Note: the PDK is modified. The flow below ran on ASAP7 with modified .lib files, in which the cells' delays, pin capacitances and power were randomly rescaled. The results are therefore not those of the original ASAP7. The other PDK files (.lef, .gds, wire RC) are unchanged.

## config.mk

```make
export PLATFORM = asap7
export DESIGN_NAME = board_io_ctl
export DESIGN_NICKNAME = d
export VERILOG_FILES = /design/src/rtl/board_io_ctl.sv
export SDC_FILE = /design/constraint.sdc
export NUM_CORES = 1
export LEC_CHECK = 0
export ABC_AREA = 1
export BUFFER_PORTS_ARGS = -buffer_cell BUFx2_ASAP7_75t_R
export CORE_ASPECT_RATIO = 0.6
export CORE_MARGIN = 1.2
export CORE_UTILIZATION = 40
export CORNER = WC
export CTS_BUF_LIST = BUFx4_ASAP7_75t_R BUFx8_ASAP7_75t_R BUFx16f_ASAP7_75t_R
export DETAILED_ROUTE_END_ITERATION = 16
export GPL_TIMING_DRIVEN = 0
export SYNTH_ARGS = -nofsm -noshare
export SYNTH_HDL_FRONTEND = slang
export SYNTH_SLANG_ARGS = --single-unit
export WC_NLDM_LIB_FILES = /design/modified/asap7sc7p5t_AO_RVT_SS_nldm_211120.lib /design/modified/asap7sc7p5t_INVBUF_RVT_SS_nldm_220122.lib /design/modified/asap7sc7p5t_OA_RVT_SS_nldm_211120.lib /design/modified/asap7sc7p5t_SIMPLE_RVT_SS_nldm_211120.lib /design/modified/asap7sc7p5t_SEQ_RVT_SS_nldm_220123.lib
```

## constraint.sdc

```tcl
# times in ps, capacitances in fF
create_clock -name clk -period 2800 [get_ports clk]
set_clock_uncertainty 20 [all_clocks]
set_input_delay 840 -clock clk [delete_from_list [all_inputs] [get_ports clk]]
set_output_delay 840 -clock clk [all_outputs]
set_load 0.5 [all_outputs]
```

## src/rtl/board_io_ctl.sv

```systemverilog
// board_io_ctl -- board-level housekeeping between FPGA pins and the mcu core.
//   * Reset sequencer: sys_rst_n releases once PLL lock and the board reset pin
//     have both been stable high for RST_HOLD clocks.
//   * Switch debouncers with single-cycle press pulses.
//   * LED drivers with per-LED mode/duty config: direct, PWM, blink, blink-PWM.
//     While sys_rst_n is low all LEDs are lit as a lamp test.
// Ports:
//   clk, rst           system clock, async active-high reset
//   pll_locked         PLL lock (async)
//   ext_rst_n          raw board reset pin (async, active-low)
//   sw_raw[NSW]        raw button pins (async)
//   sw_db[NSW]         debounced level, 1 = pressed
//   sw_press[NSW]      one-clock pulse when sw_db rises
//   led_src[NLED]      direct-mode LED sources
//   wr_en/wr_addr/wr_data  LED config write: wr_data = {mode[1:0], duty}
//   led_out[NLED]      registered LED drive
//   sys_rst_n          synchronous active-low reset to the mcu
module board_io_ctl #(
    parameter int NSW        = 4,
    parameter int NLED       = 8,
    parameter int SW_ACT_LOW = 1,
    parameter int DB_BITS    = 16,
    parameter int RST_HOLD   = 1024,
    parameter int PWM_BITS   = 8,
    parameter int BLINK_BITS = 24
) (
    input  logic                  clk,
    input  logic                  rst,
    input  logic                  pll_locked,
    input  logic                  ext_rst_n,
    input  logic [NSW-1:0]        sw_raw,
    output logic [NSW-1:0]        sw_db,
    output logic [NSW-1:0]        sw_press,
    input  logic [NLED-1:0]       led_src,
    input  logic                  wr_en,
    input  logic [3:0]            wr_addr,
    input  logic [PWM_BITS+1:0]   wr_data,
    output logic [NLED-1:0]       led_out,
    output logic                  sys_rst_n
);

    localparam int HW = (RST_HOLD > 2) ? $clog2(RST_HOLD) : 1;

    typedef enum logic {ST_HOLD, ST_RUN} rst_state_t;
    typedef enum logic [1:0] {M_DIRECT, M_PWM, M_BLINK, M_BLINK_PWM} led_mode_t;

    // ---------------- reset sequencer ----------------
    logic [1:0]    pll_sync, ext_sync;
    logic          ok;
    rst_state_t    state, state_nxt;
    logic [HW-1:0] hold_cnt, hold_cnt_nxt;

    always_ff @(posedge clk or posedge rst) begin
        if (rst) begin
            pll_sync <= '0;
            ext_sync <= '0;
            state    <= ST_HOLD;
            hold_cnt <= '0;
        end else begin
            pll_sync <= {pll_sync[0], pll_locked};
            ext_sync <= {ext_sync[0], ext_rst_n};
            state    <= state_nxt;
            hold_cnt <= hold_cnt_nxt;
        end
    end

    assign ok = pll_sync[1] & ext_sync[1];

    always_comb begin
        state_nxt    = state;
        hold_cnt_nxt = hold_cnt;
        case (state)
            ST_HOLD: begin
                if (!ok) begin
                    hold_cnt_nxt = '0;
                end else if (hold_cnt == HW'(RST_HOLD - 1)) begin
                    state_nxt    = ST_RUN;
                    hold_cnt_nxt = '0;
                end else begin
                    hold_cnt_nxt = hold_cnt + 1'b1;
                end
            end
            ST_RUN: begin
                if (!ok) begin
                    state_nxt    = ST_HOLD;
                    hold_cnt_nxt = '0;
                end
            end
            default: begin
                state_nxt    = ST_HOLD;
                hold_cnt_nxt = '0;
            end
        endcase
    end

    assign sys_rst_n = (state == ST_RUN);

    // ---------------- switch debouncers ----------------
    logic [NSW-1:0]     sw_s1, sw_s2, sw_sync;
    logic [DB_BITS-1:0] db_cnt [NSW];

    assign sw_sync = (SW_ACT_LOW != 0) ? ~sw_s2 : sw_s2;

    // The press pulse is registered alongside the sw_db update, so it is high
    // in exactly the first cycle sw_db reads 1.
    always_ff @(posedge clk or posedge rst) begin
        if (rst) begin
            sw_s1    <= '0;
            sw_s2    <= '0;
            sw_db    <= '0;
            sw_press <= '0;
            for (int unsigned i = 0; i < NSW; i++) db_cnt[i] <= '0;
        end else begin
            sw_s1    <= sw_raw;
            sw_s2    <= sw_s1;
            sw_press <= '0;
            for (int unsigned i = 0; i < NSW; i++) begin
                if (sw_sync[i] == sw_db[i]) begin
                    db_cnt[i] <= '0;
                end else if (&db_cnt[i]) begin
                    sw_db[i]    <= sw_sync[i];
                    sw_press[i] <= sw_sync[i];
                    db_cnt[i]   <= '0;
                end else begin
                    db_cnt[i] <= db_cnt[i] + 1'b1;
                end
            end
        end
    end

    // ---------------- LED config and drive ----------------
    led_mode_t           led_mode [NLED];
    logic [PWM_BITS-1:0] led_duty [NLED];
    logic [PWM_BITS-1:0] pwm_cnt;
    logic [BLINK_BITS-1:0] blink_cnt;
    logic [NLED-1:0]     led_nxt;

    // Address decode by comparison per LED, so addresses >= NLED match nothing.
    always_ff @(posedge clk or posedge rst) begin
        if (rst) begin
            for (int unsigned i = 0; i < NLED; i++) begin
                led_mode[i] <= M_DIRECT;
                led_duty[i] <= '0;
            end
        end else if (wr_en) begin
            for (int unsigned i = 0; i < NLED; i++) begin
                if (wr_addr == 4'(i)) begin
                    led_mode[i] <= led_mode_t'(wr_data[PWM_BITS+1:PWM_BITS]);
                    led_duty[i] <= wr_data[PWM_BITS-1:0];
                end
            end
        end
    end

    always_comb begin
        led_nxt = '0;
        for (int unsigned i = 0; i < NLED; i++) begin
            case (led_mode[i])
                M_DIRECT:    led_nxt[i] = led_src[i];
                M_PWM:       led_nxt[i] = (pwm_cnt < led_duty[i]);
                M_BLINK:     led_nxt[i] = blink_cnt[BLINK_BITS-1];
                M_BLINK_PWM: led_nxt[i] = blink_cnt[BLINK_BITS-1] & (pwm_cnt < led_duty[i]);
                default:     led_nxt[i] = 1'b0;
            endcase
        end
    end

    always_ff @(posedge clk or posedge rst) begin
        if (rst) begin
            pwm_cnt   <= '0;
            blink_cnt <= '0;
            led_out   <= '0;
        end else begin
            pwm_cnt   <= pwm_cnt + 1'b1;
            blink_cnt <= blink_cnt + 1'b1;
            led_out   <= sys_rst_n ? led_nxt : '1;
        end
    end

endmodule

```

## asap7_excerpts/config.mk

```make
# From asap7/config.mk (excerpt)
# The design's config.mk overrides what is set with ?=.
export DONT_USE_CELLS          = *x1p*_ASAP7* *xp*_ASAP7*
export DONT_USE_CELLS          += SDF* ICG*
export MIN_ROUTING_LAYER       ?= M2
export MIN_CLK_ROUTING_LAYER   ?= M4
export MAX_ROUTING_LAYER       ?= M7
```

## asap7_excerpts/tech.lef

```lef
# From asap7/lef/asap7_tech_1x_201209.lef (excerpt)
LAYER M1
  TYPE ROUTING ;
  DIRECTION VERTICAL ;
  PITCH 0.036 ;
  WIDTH 0.018 ;
END M1
LAYER M2
  TYPE ROUTING ;
  DIRECTION HORIZONTAL ;
  WIDTH 0.018 ;
  PITCH 0.045 0.036 ;
END M2
LAYER M3
  TYPE ROUTING ;
  DIRECTION VERTICAL ;
  PITCH 0.036 ;
  WIDTH 0.018 ;
END M3
LAYER M4
  TYPE ROUTING ;
  DIRECTION HORIZONTAL ;
  PITCH 0.048 ;
  WIDTH 0.024 ;
END M4
LAYER M5
  TYPE ROUTING ;
  DIRECTION VERTICAL ;
  PITCH 0.048 ;
  WIDTH 0.024 ;
END M5
LAYER M6
  TYPE ROUTING ;
  DIRECTION HORIZONTAL ;
  PITCH 0.064 ;
  WIDTH 0.032 ;
END M6
LAYER M7
  TYPE ROUTING ;
  DIRECTION VERTICAL ;
  PITCH 0.064 ;
  WIDTH 0.032 ;
  TYPE ROUTING ;
  DIRECTION VERTICAL ;
END M7
# From asap7/lef/asap7sc7p5t_28_R_1x_220121a.lef (excerpt)
SITE asap7sc7p5t
  CLASS CORE ;
  SIZE 0.054 BY 0.270 ;
END asap7sc7p5t
```

## asap7_excerpts/setRC.tcl

```tcl
# From asap7/setRC.tcl (excerpt)
# Resistance in kohm and capacitance in fF, per um of wire. Final timing uses extracted values instead.
set_layer_rc -layer M2 -resistance 4.62311E-02 -capacitance 1.84542E-01
set_layer_rc -layer M3 -resistance 3.63251E-02 -capacitance 1.53955E-01
set_layer_rc -layer M4 -resistance 2.03083E-02 -capacitance 1.89434E-01
set_layer_rc -layer M5 -resistance 1.93005E-02 -capacitance 1.71593E-01
set_layer_rc -layer M6 -resistance 1.18619E-02 -capacitance 1.76146E-01
set_layer_rc -layer M7 -resistance 1.25311E-02 -capacitance 1.47030E-01
set_wire_rc -signal -resistance 3.23151E-02 -capacitance 1.73323E-01
set_wire_rc -clock -resistance 5.13971E-02 -capacitance 1.44549E-01
```

## asap7_excerpts/modified/cells.lib

```liberty
/* modified .lib (not the original values) */
/* An excerpt, not the whole library; the values are the modified ones that the flow read. Cells:
   for some kinds of gate, the type with the most instances after synthesis. Some cells of the worst
   setup path after layout are included. Some of that path's arcs have their delay table, with only
   the index points near the path's slews and loads. Further tables are examples, with their first
   few index points only. All files have the units and conditions of the first. Everything else is
   left out. */
/* /design/modified/asap7sc7p5t_AO_RVT_SS_nldm_211120.lib (modified) */
library (asap7sc7p5t_AO_RVT_SS_nldm_211120) {
  delay_model : table_lookup;
  capacitive_load_unit (1,ff);
  leakage_power_unit : "1pW";
  time_unit : "1ps";
  voltage_unit : "1V";
  input_threshold_pct_fall : 50;
  input_threshold_pct_rise : 50;
  nom_voltage : 0.63;
  output_threshold_pct_fall : 50;
  output_threshold_pct_rise : 50;
  slew_lower_threshold_pct_fall : 10;
  slew_lower_threshold_pct_rise : 10;
  slew_upper_threshold_pct_fall : 90;
  slew_upper_threshold_pct_rise : 90;
  lu_table_template (delay_template_7x7_x1) {
    variable_1 : input_net_transition;
    variable_2 : total_output_net_capacitance;
  }
  cell (AO21x1_ASAP7_75t_R) {
    area : 0.08748;
    leakage_power () {
      value : 1260.5;
    }
    pin (Y) {
      direction : output;
      function : "(A1 * A2) + (B)";
      timing () {
        related_pin : "A1";
        timing_sense : positive_unate;
        timing_type : combinational;
        cell_rise (delay_template_7x7_x1) {
          index_1 ("5, 10, 20");
          index_2 ("0.72, 1.44, 2.88");
          values ( \
            "35.5691, 43.1379, 57.0827", \
            "37.3893, 44.9626, 58.9054", \
            "40.9097, 48.4336, 62.381" \
          );
        }
      }
    }
    pin (A1) {
      direction : input;
      capacitance : 0.571102;
    }
    pin (A2) {
      direction : input;
      capacitance : 0.58636;
    }
    pin (B) {
      direction : input;
      capacitance : 0.587347;
    }
  }
}
/* /design/modified/asap7sc7p5t_INVBUF_RVT_SS_nldm_220122.lib (modified) */
library (asap7sc7p5t_INVBUF_RVT_SS_nldm_211120) {
  lu_table_template (delay_template_7x7_x1) {
    variable_1 : input_net_transition;
    variable_2 : total_output_net_capacitance;
  }
  cell (BUFx2_ASAP7_75t_R) {
    area : 0.0729;
    pin (Y) {
      direction : output;
      function : "A";
      timing () {
        related_pin : "A";
        timing_sense : positive_unate;
        timing_type : combinational;
        cell_rise (delay_template_7x7_x1) {
          index_1 ("80, 160");
          index_2 ("1.44, 2.88, 5.76");
          values ( \
            "48.3003, 53.9066, 64.0061", \
            "62.7587, 68.708, 78.8843" \
          );
        }
      }
    }
    pin (A) {
      direction : input;
      capacitance : 0.5065;
    }
  }
  cell (BUFx3_ASAP7_75t_R) {
    area : 0.08748;
    leakage_power () {
      value : 1697.31;
    }
    pin (Y) {
      direction : output;
      function : "A";
    }
    pin (A) {
      direction : input;
      capacitance : 0.587707;
    }
  }
  cell (INVx1_ASAP7_75t_R) {
    area : 0.04374;
    leakage_power () {
      value : 438.438;
    }
    pin (Y) {
      direction : output;
      function : "!A";
      timing () {
        related_pin : "A";
        timing_sense : negative_unate;
        timing_type : combinational;
        cell_rise (delay_template_7x7_x1) {
          index_1 ("80, 160, 320");
          index_2 ("5.76, 11.52");
          values ( \
            "81.8247, 124.495", \
            "111.616, 159.9", \
            "151.171, 218.52" \
          );
        }
      }
    }
    pin (A) {
      direction : input;
      capacitance : 0.775546;
    }
  }
}
/* /design/modified/asap7sc7p5t_OA_RVT_SS_nldm_211120.lib (modified) */
library (asap7sc7p5t_OA_RVT_SS_nldm_211120) {
  lu_table_template (delay_template_7x7_x1) {
    variable_1 : input_net_transition;
    variable_2 : total_output_net_capacitance;
  }
  cell (OAI21x1_ASAP7_75t_R) {
    area : 0.11664;
    leakage_power () {
      value : 1088.25;
    }
    pin (Y) {
      direction : output;
      function : "(!A1 * !A2) + (!B)";
      timing () {
        related_pin : "A1";
        timing_sense : negative_unate;
        timing_type : combinational;
        cell_rise (delay_template_7x7_x1) {
          index_1 ("5, 10");
          index_2 ("0.72, 1.44");
          values ( \
            "16.1699, 21.1735", \
            "17.6795, 22.6593" \
          );
        }
      }
    }
    pin (A1) {
      direction : input;
      capacitance : 1.37784;
    }
    pin (A2) {
      direction : input;
      capacitance : 1.17165;
    }
    pin (B) {
      direction : input;
      capacitance : 1.56453;
    }
  }
}
/* /design/modified/asap7sc7p5t_SIMPLE_RVT_SS_nldm_211120.lib (modified) */
library (asap7sc7p5t_SIMPLE_RVT_SS_nldm_211120) {
  lu_table_template (delay_template_7x7_x1) {
    variable_1 : input_net_transition;
    variable_2 : total_output_net_capacitance;
  }
  power_lut_template (power_template_7x7_x1) {
    variable_1 : input_transition_time;
    variable_2 : total_output_net_capacitance;
  }
  cell (AND2x2_ASAP7_75t_R) {
    area : 0.08748;
    leakage_power () {
      value : 1784.18;
    }
    pin (Y) {
      direction : output;
      function : "(A * B)";
      timing () {
        related_pin : "A";
        timing_sense : positive_unate;
        timing_type : combinational;
        cell_rise (delay_template_7x7_x1) {
          index_1 ("5, 10");
          index_2 ("1.44, 2.88, 5.76");
          values ( \
            "32.0147, 38.434, 49.7403", \
            "33.628, 40.0441, 51.3584" \
          );
        }
      }
      internal_power () {
        related_pin : "B";
        rise_power (power_template_7x7_x1) {
          index_1 ("5, 10");
          index_2 ("1.44, 2.88");
          values ( \
            "0.202718, 0.211551", \
            "0.200239, 0.208487" \
          );
        }
      }
    }
    pin (A) {
      direction : input;
      capacitance : 0.465396;
    }
    pin (B) {
      direction : input;
      capacitance : 0.510004;
    }
  }
  cell (MAJx2_ASAP7_75t_R) {
    area : 0.13122;
    leakage_power () {
      value : 2879;
    }
    pin (Y) {
      direction : output;
      function : "(A * B) + (A * C) + (B * C)";
      timing () {
        related_pin : "A";
        timing_sense : positive_unate;
        timing_type : combinational;
        cell_rise (delay_template_7x7_x1) {
          index_1 ("5, 10");
          index_2 ("1.44, 2.88");
          values ( \
            "35.1981, 41.7354", \
            "36.8913, 43.4104" \
          );
        }
      }
    }
    pin (A) {
      direction : input;
      capacitance : 0.83382;
    }
    pin (B) {
      direction : input;
      capacitance : 1.56934;
    }
    pin (C) {
      direction : input;
      capacitance : 1.32393;
    }
  }
  cell (NAND2x1_ASAP7_75t_R) {
    area : 0.08748;
    leakage_power () {
      value : 1091.29;
    }
    pin (Y) {
      direction : output;
      function : "(!A) + (!B)";
      timing () {
        related_pin : "A";
        timing_sense : negative_unate;
        timing_type : combinational;
        cell_rise (delay_template_7x7_x1) {
          index_1 ("5, 10");
          index_2 ("0.72, 1.44");
          values ( \
            "17.9645, 23.6608", \
            "19.9377, 25.6829" \
          );
        }
      }
      internal_power () {
        related_pin : "B";
        rise_power (power_template_7x7_x1) {
          index_1 ("5, 10");
          index_2 ("0.72, 1.44");
          values ( \
            "0.164124, 0.169258", \
            "0.157384, 0.163811" \
          );
        }
      }
    }
    pin (A) {
      direction : input;
      capacitance : 0.980393;
    }
    pin (B) {
      direction : input;
      capacitance : 0.979911;
    }
  }
  cell (NOR2x1_ASAP7_75t_R) {
    area : 0.08748;
    leakage_power () {
      value : 1136.13;
    }
    pin (Y) {
      direction : output;
      function : "(!A * !B)";
      timing () {
        related_pin : "A";
        timing_sense : negative_unate;
        timing_type : combinational;
        cell_rise (delay_template_7x7_x1) {
          index_1 ("5, 10, 20");
          index_2 ("0.72, 1.44");
          values ( \
            "24.4032, 32.5409", \
            "27.2594, 35.4574", \
            "32.2039, 40.4631" \
          );
        }
      }
    }
    pin (A) {
      direction : input;
      capacitance : 1.20346;
    }
    pin (B) {
      direction : input;
      capacitance : 1.22324;
    }
  }
  cell (OR3x1_ASAP7_75t_R) {
    area : 0.08748;
    leakage_power () {
      value : 1285.86;
    }
    pin (Y) {
      direction : output;
      function : "(A) + (B) + (C)";
      timing () {
        related_pin : "A";
        timing_sense : positive_unate;
        timing_type : combinational;
        cell_rise (delay_template_7x7_x1) {
          index_1 ("5, 10, 20");
          index_2 ("0.72, 1.44");
          values ( \
            "23.101, 28.9532", \
            "25.1952, 31.0763", \
            "29.3717, 35.2216" \
          );
        }
      }
    }
    pin (A) {
      direction : input;
      capacitance : 0.790818;
    }
    pin (B) {
      direction : input;
      capacitance : 0.7357;
    }
    pin (C) {
      direction : input;
      capacitance : 0.736451;
    }
  }
  cell (TIEHIx1_ASAP7_75t_R) {
    area : 0.04374;
    leakage_power () {
      value : 1.18495;
    }
    pin (H) {
      direction : output;
      function : "1";
    }
  }
  cell (XNOR2x2_ASAP7_75t_R) {
    area : 0.16038;
    leakage_power () {
      value : 2394.37;
    }
    pin (Y) {
      direction : output;
      function : "(A * B) + (!A * !B)";
      timing () {
        related_pin : "A";
        timing_sense : positive_unate;
        timing_type : combinational;
        when : "B";
        cell_rise (delay_template_7x7_x1) {
          index_1 ("5, 10");
          index_2 ("1.44, 2.88");
          values ( \
            "46.4053, 54.9694", \
            "48.3312, 56.8983" \
          );
        }
      }
    }
    pin (A) {
      direction : input;
      capacitance : 1.29013;
    }
    pin (B) {
      direction : input;
      capacitance : 1.22807;
    }
  }
}
/* /design/modified/asap7sc7p5t_SEQ_RVT_SS_nldm_220123.lib (modified) */
library (asap7sc7p5t_SEQ_RVT_SS_nldm_220123) {
  lu_table_template (delay_template_7x7) {
    variable_1 : input_net_transition;
    variable_2 : total_output_net_capacitance;
  }
  power_lut_template (passive_power_template_7x1) {
    variable_1 : input_transition_time;
  }
  cell (DFFASRHQNx1_ASAP7_75t_R) {
    area : 0.37908;
    leakage_power () {
      value : 3403.73;
    }
    pin (QN) {
      direction : output;
      function : "IQN";
      timing () {
        related_pin : "CLK";
        timing_sense : non_unate;
        timing_type : rising_edge;
        cell_fall (delay_template_7x7) {
          index_1 ("20, 40, 80");
          index_2 ("2.88, 5.76");
          values ( \
            "201.357, 239.16", \
            "214.078, 251.856", \
            "234.416, 272.232" \
          );
        }
      }
    }
    pin (CLK) {
      direction : input;
      capacitance : 0.551157;
      internal_power () {
        when : "(!D * !RESETN * !SETN * !QN)";
        rise_power (passive_power_template_7x1) {
          index_1 ("5, 10");
          values ( \
            "0.186796, 0.185412" \
          );
        }
      }
    }
    pin (D) {
      direction : input;
      capacitance : 0.67032;
    }
    pin (RESETN) {
      direction : input;
      capacitance : 0.894112;
    }
    pin (SETN) {
      direction : input;
      capacitance : 1.30354;
    }
    ff (IQN,IQNN) {
      clear : "!SETN";
      clocked_on : "CLK";
      next_state : "!D";
      preset : "!RESETN";
    }
  }
}
```

(results with the modified .lib)
# == After elaboration in Yosys (flattened, before gate mapping) ==
# Cells that the tools add are included.
# classes
n_addsub,7
multipliers,0
n_div,0
n_lt_le_gt_ge,8
n_eq_ne,37
n_shift,0
muxes,33
bitwise,15
n_reduce_logical,25
# ops
operator,n
$mux 16,8
$reduce_and 17->1,4
$add 16x1->16 const B,4
$lt 8x8->1,8
$reduce_and 16->1,4
$eq 2x2->1 const B,16
$pmux 1 s4,8
$mux 10,3
$add 24x1->24 const B,1
$pmux 10 s2,1
$eq 2x1->1 const B,8
$eq 4x3->1 const B,4
$logic_not 2->1,8
$reduce_and 2->1,8
$mux 1,11
$add 10x1->10 const B,1
$eq 10x10->1 const B,1
$and 1x1->1,9
$add 8x1->8 const B,1
$eq 4x2->1 const B,2
$mux 8,1
$not 1->1,5
$eq 1x1->1,4
$eq 4x1->1 const B,1
4 further kinds,4
# totals
regBits,215
latch_bits,0
ram_bits,0
mem_bits_ro,0
in_bits,31
output_inout_bits,17
wordCells,159
mem_count,0

# == Logic depth before layout (Yosys ltp) ==
# logic_depth
depth_word,4
mapped_depth,9
depth_no_buf,8

# == Worst setup path before layout ==
# Ideal clock, no wire load.
# synth_timing
path_kind,input-to-reg
start,in wr_addr[1]
end,reg led_duty[37] in the netlist's numbering
setup_time_ps,64.1
arrival_ps,1126.3
t_required_ps,2715.9
slack_ps,1589.6
path_stages,6
cell_sequence,INVx1 > OR3x1 > OR3x1 > BUFx3 > NAND2x1 > OA21x2
# synth_via
elab_chain_cells,2
# synth_rtl
element,line_no,text
from (decl),36,"input logic [3:0] wr_addr,"
$eq 4x2->1,147,if (wr_addr == 4'(i)) begin
$reduce_and 2->1 (no source line),n/a,
"to (signal, indexed assignment)",149,led_duty[i] <= wr_data[PWM_BITS-1:0];
to (decl),133,logic [PWM_BITS-1:0] led_duty [NLED];
# Every way passes these cells.
# A chain may end at the register's enable or synchronous reset.

# == Worst setup path in the final report ==
# layout_timing
start,reg state (netlist: sys_rst_n)
end,out sys_rst_n
# layout_rtl
element,line_no,text
from (decl),50,"rst_state_t state, state_nxt;"
from (signal assigned),62,state <= state_nxt;
to (decl),39,output logic sys_rst_n
# No word-level cell between the ends.

# == Use of the excerpt's cells after synthesis ==
# synth_cells_by_type
lib_cell,n,area_um2
DFFASRHQNx1,215,81.502
INVx1,205,8.967
NAND2x1,181,15.834
AND2x2,128,11.197
AO21x1,76,6.648
OAI21x1,51,5.949
XNOR2x2,33,5.293
MAJx2,24,3.149
OR3x1,23,2.012
NOR2x1,15,1.312
BUFx3,13,1.137
BUFx2,13,0.948
TIEHIx1,1,0.044
other types (21),245,27.848
all cells,1223,171.840

# == Slew, load and delay along the final worst setup path ==
# With extracted wires. A load is pins plus wire; the timer also models wire resistance, so a delay can differ from the table's value at that load.
# layout_launch
path_kind,reg-to-output
launch_clock_arrival_ps,121.3
# layout_path_arcs
lib_cell,arc,edges,input_wire_delay_ps,input_transition_ps,output_load_fF,arc_delay_ps
DFFASRHQNx1,CLK to QN,rise to fall,0.0,24.6,3.33,210.0
INVx1,A to Y,fall to rise,0.2,119.7,7.79,112.1
BUFx2,A to Y,rise to rise,0.3,158.2,0.70,59.4
# layout_path_end
arrival_ps,503.3
t_required_ps,1940.0
slack_ps,1436.7

(results with the modified .lib)
==> metrics.txt <==
nets=1535; worst reg2reg setup slack=2161 ps; RSZ-0062 raised after global routing=false; design area=196 um2; Critical Path Start Type=register; Final Power=0.151 mW; CORE AREA=418 um2; Initial Utilization=41.1%; max_cap viols=0; share of cells above drive strength 1=27.1%; Worst EP required=1940 ps; Die X=29.2 um; Fin Setup TNS=0 ps; leading area contributor after synthesis=DFFASRHQNx1; final critical-path share of the clock period=48.7%; cell with the most instances after synthesis=DFFASRHQNx1; Routed Antenna Nets=0; # fillers=2141; CTS Root Cell=BUFx8; Vias/cell=6.46; DP Area=191 um2; top_reg_cell synth=DFFASRHQNx1; Max Slew Vio Count=0; final WL=3130 um; final hold vios=0; reg2reg path depth=6; Worst Slack Setup Final=1437 ps; critical path's slowest cell=DFFASRHQNx1; Worst-Skew Late Latency=122 ps; antenna cells=0; Synth cell types=34; post-synthesis sequential area ratio=47.4%; Routed WL per cell=1.89 um; Worst Hold Endpoint=sw_s2[3]; hold path depth=1; crit path DAT=503 ps; RR Endpoint=blink_cnt[19]; Worst Hold Launch=sw_s1[3]; vias in the first global route=9352; drt first pass iters=4; critical-path cell list=INVx1 -> BUFx2; CP Class=reg -> out; Worst Setup End Kind=primary output; Max Fclk=734 MHz; CTS Hold Buffers Added=0; final number of setup-violating endpoints=0; routability cong.=0.563; Area growth, synth to finish=14.3%; Die Height=18.5 um; top-area cell type share of the netlist area=47.4%; Cells after Synth=1223; HP Class=reg -> reg; clk sink count=215; IO Port Bufs=42; Post-CTS Setup Repair Bufs=0; Power Density=768 nW/um2; post-layout min period=1363 ps; initial drt markers=196; most area-consuming cells after synthesis=DFFASRHQNx1 47%, NAND2x1 9.2%, AND2x2 6.5%; first-pass GRT wire length=4970 um; mapped cell area=172 um2; syn avg cell area=0.141 um2; status=completed; CTS clock-pin slew for the worst setup and hold paths=25 ps; crit-path max cell delay=210 ps; GRT Resource Usage Total=7.04%; drc violations=0; Warnings, synthesis=1; Synth async-reset ratio=100%; Clock Path Buffers=3; Resized Gates After CTS=0; Ports=48; gr ovfl total=0; peak supply drop=0.407 mV; commonest cells in the netlist=215 x DFFASRHQNx1, 205 x INVx1, 181 x NAND2x1, 128 x AND2x2, 76 x AO21x1; worst slew pin tran=184 ps; Reg-to-Reg Start=blink_cnt[0]; largest net degree at the start of global routing=29; Num CTS Buffers=15; pre-CTS setup slack=1498 ps; Clock H-tree levels=1; CTS tree=built; Vias=10.7k; CP Max Fanout=7; Yosys reg bits=215; max_slew headroom=42.6%; Site Rows=58; Post-DP HPWL=2290 um; P_leak=1580 nW; Die Area=538 um2; hold slack final=109 ps
-- cells in the final DEF (no fill, tap or decap), drive strengths merged, types with 31 or more instances in the layout --
cell type and instances:
OA21 40, XNOR2 33, OAI21 51, AND2 128, TIEHI 215, DFFASRHQN 215, INV 229, NAND2 181
XOR2 31, AO21 81, AND3 77, BUF 103
-- registers in the layout, indices dropped and copies added, names as in the netlist --
name,count
led_duty,64
sw_s2,4
sw_s1,4
hold_cnt,10
ext_sync,2
pwm_cnt,8
sw_press,4
led_mode,16
sys_rst_n,1
pll_sync,2
led_out,8
sw_db,4
db_cnt,64
blink_cnt,24
-- critical path, delay by kind of cell, from the launching register on --
kind                   cells  cell delay, ps
flip-flops                 1             210
buffers and inverters      2             171
-- cell type report --
cell class                 instances  area (um2)  share of cell area (%)
tap                              146        4.26                    2.17
tie                              215        9.40                    4.79
clock inverter                     5       0.335                   0.171
buffer                            33        3.31                    1.68
sequential                       215        81.5                    41.5
inverter                         224        10.2                    5.20
timing repair buffer              50        5.63                    2.86
clock buffer                      20        5.03                    2.56
multi-input combinational        750        76.8                    39.1
-- metal layers --
layer	share of wire, %	global-route usage (%)	wire [um]	vias to the layer above
M6	0	0	0	0
M3	41	11.7	1280	418
M2	49	20.3	1540	6071
M5	2.4	1.20	75	0
M4	7.6	1.76	239	76
M1	-	-	-	4140
M7	0	0	0	-
-- worst max-delay path by stage --
stage,to,from,depth (start not counted)
3_3_place_gp,db_cnt[47],rst,2
3_5_place_dp,led_duty[27],wr_en,7
4_1_cts,sys_rst_n,sys_rst_n,2
6_report,sys_rst_n,sys_rst_n,2
5_1_grt,sys_rst_n,sys_rst_n,2
2_1_floorplan,blink_cnt[0],rst,1
-- where the power goes --
| part | switching [mW] | internal (mW) | total, mW |
|---|---|---|---|
| Clock | 0.0289 | 0.0259 | 0.0549 |
| Sequential | 0.00597 | 0.0515 | 0.0579 |
| Combinational | 0.0182 | 0.0187 | 0.0381 |
-- logic make-up (layout without fill, tap and decap cells) --
logic type / count (synthesis) / count (layout) / share of synthesized area, %
other: 1 / 215 / 0.0255
flip-flops: 215 / 215 / 47.4
AND/OR/NAND/NOR: 462 / 462 / 25.0
AO/OA/AOI/OAI: 200 / 200 / 11.9
adder cells (fa/ha/maj): 24 / 24 / 1.83
XOR/XNOR: 64 / 64 / 5.99
buffers and inverters: 257 / 332 / 7.85
-- through the flow --
step	utilization, %	std cells
after floorplan	-	1437
after detailed placement	45.8	1633
after global placement	45.1	1625
after global routing	47.0	1658
after CTS	47.0	1658
final	47.0	1658
Power figures use the tool's default switching activity.
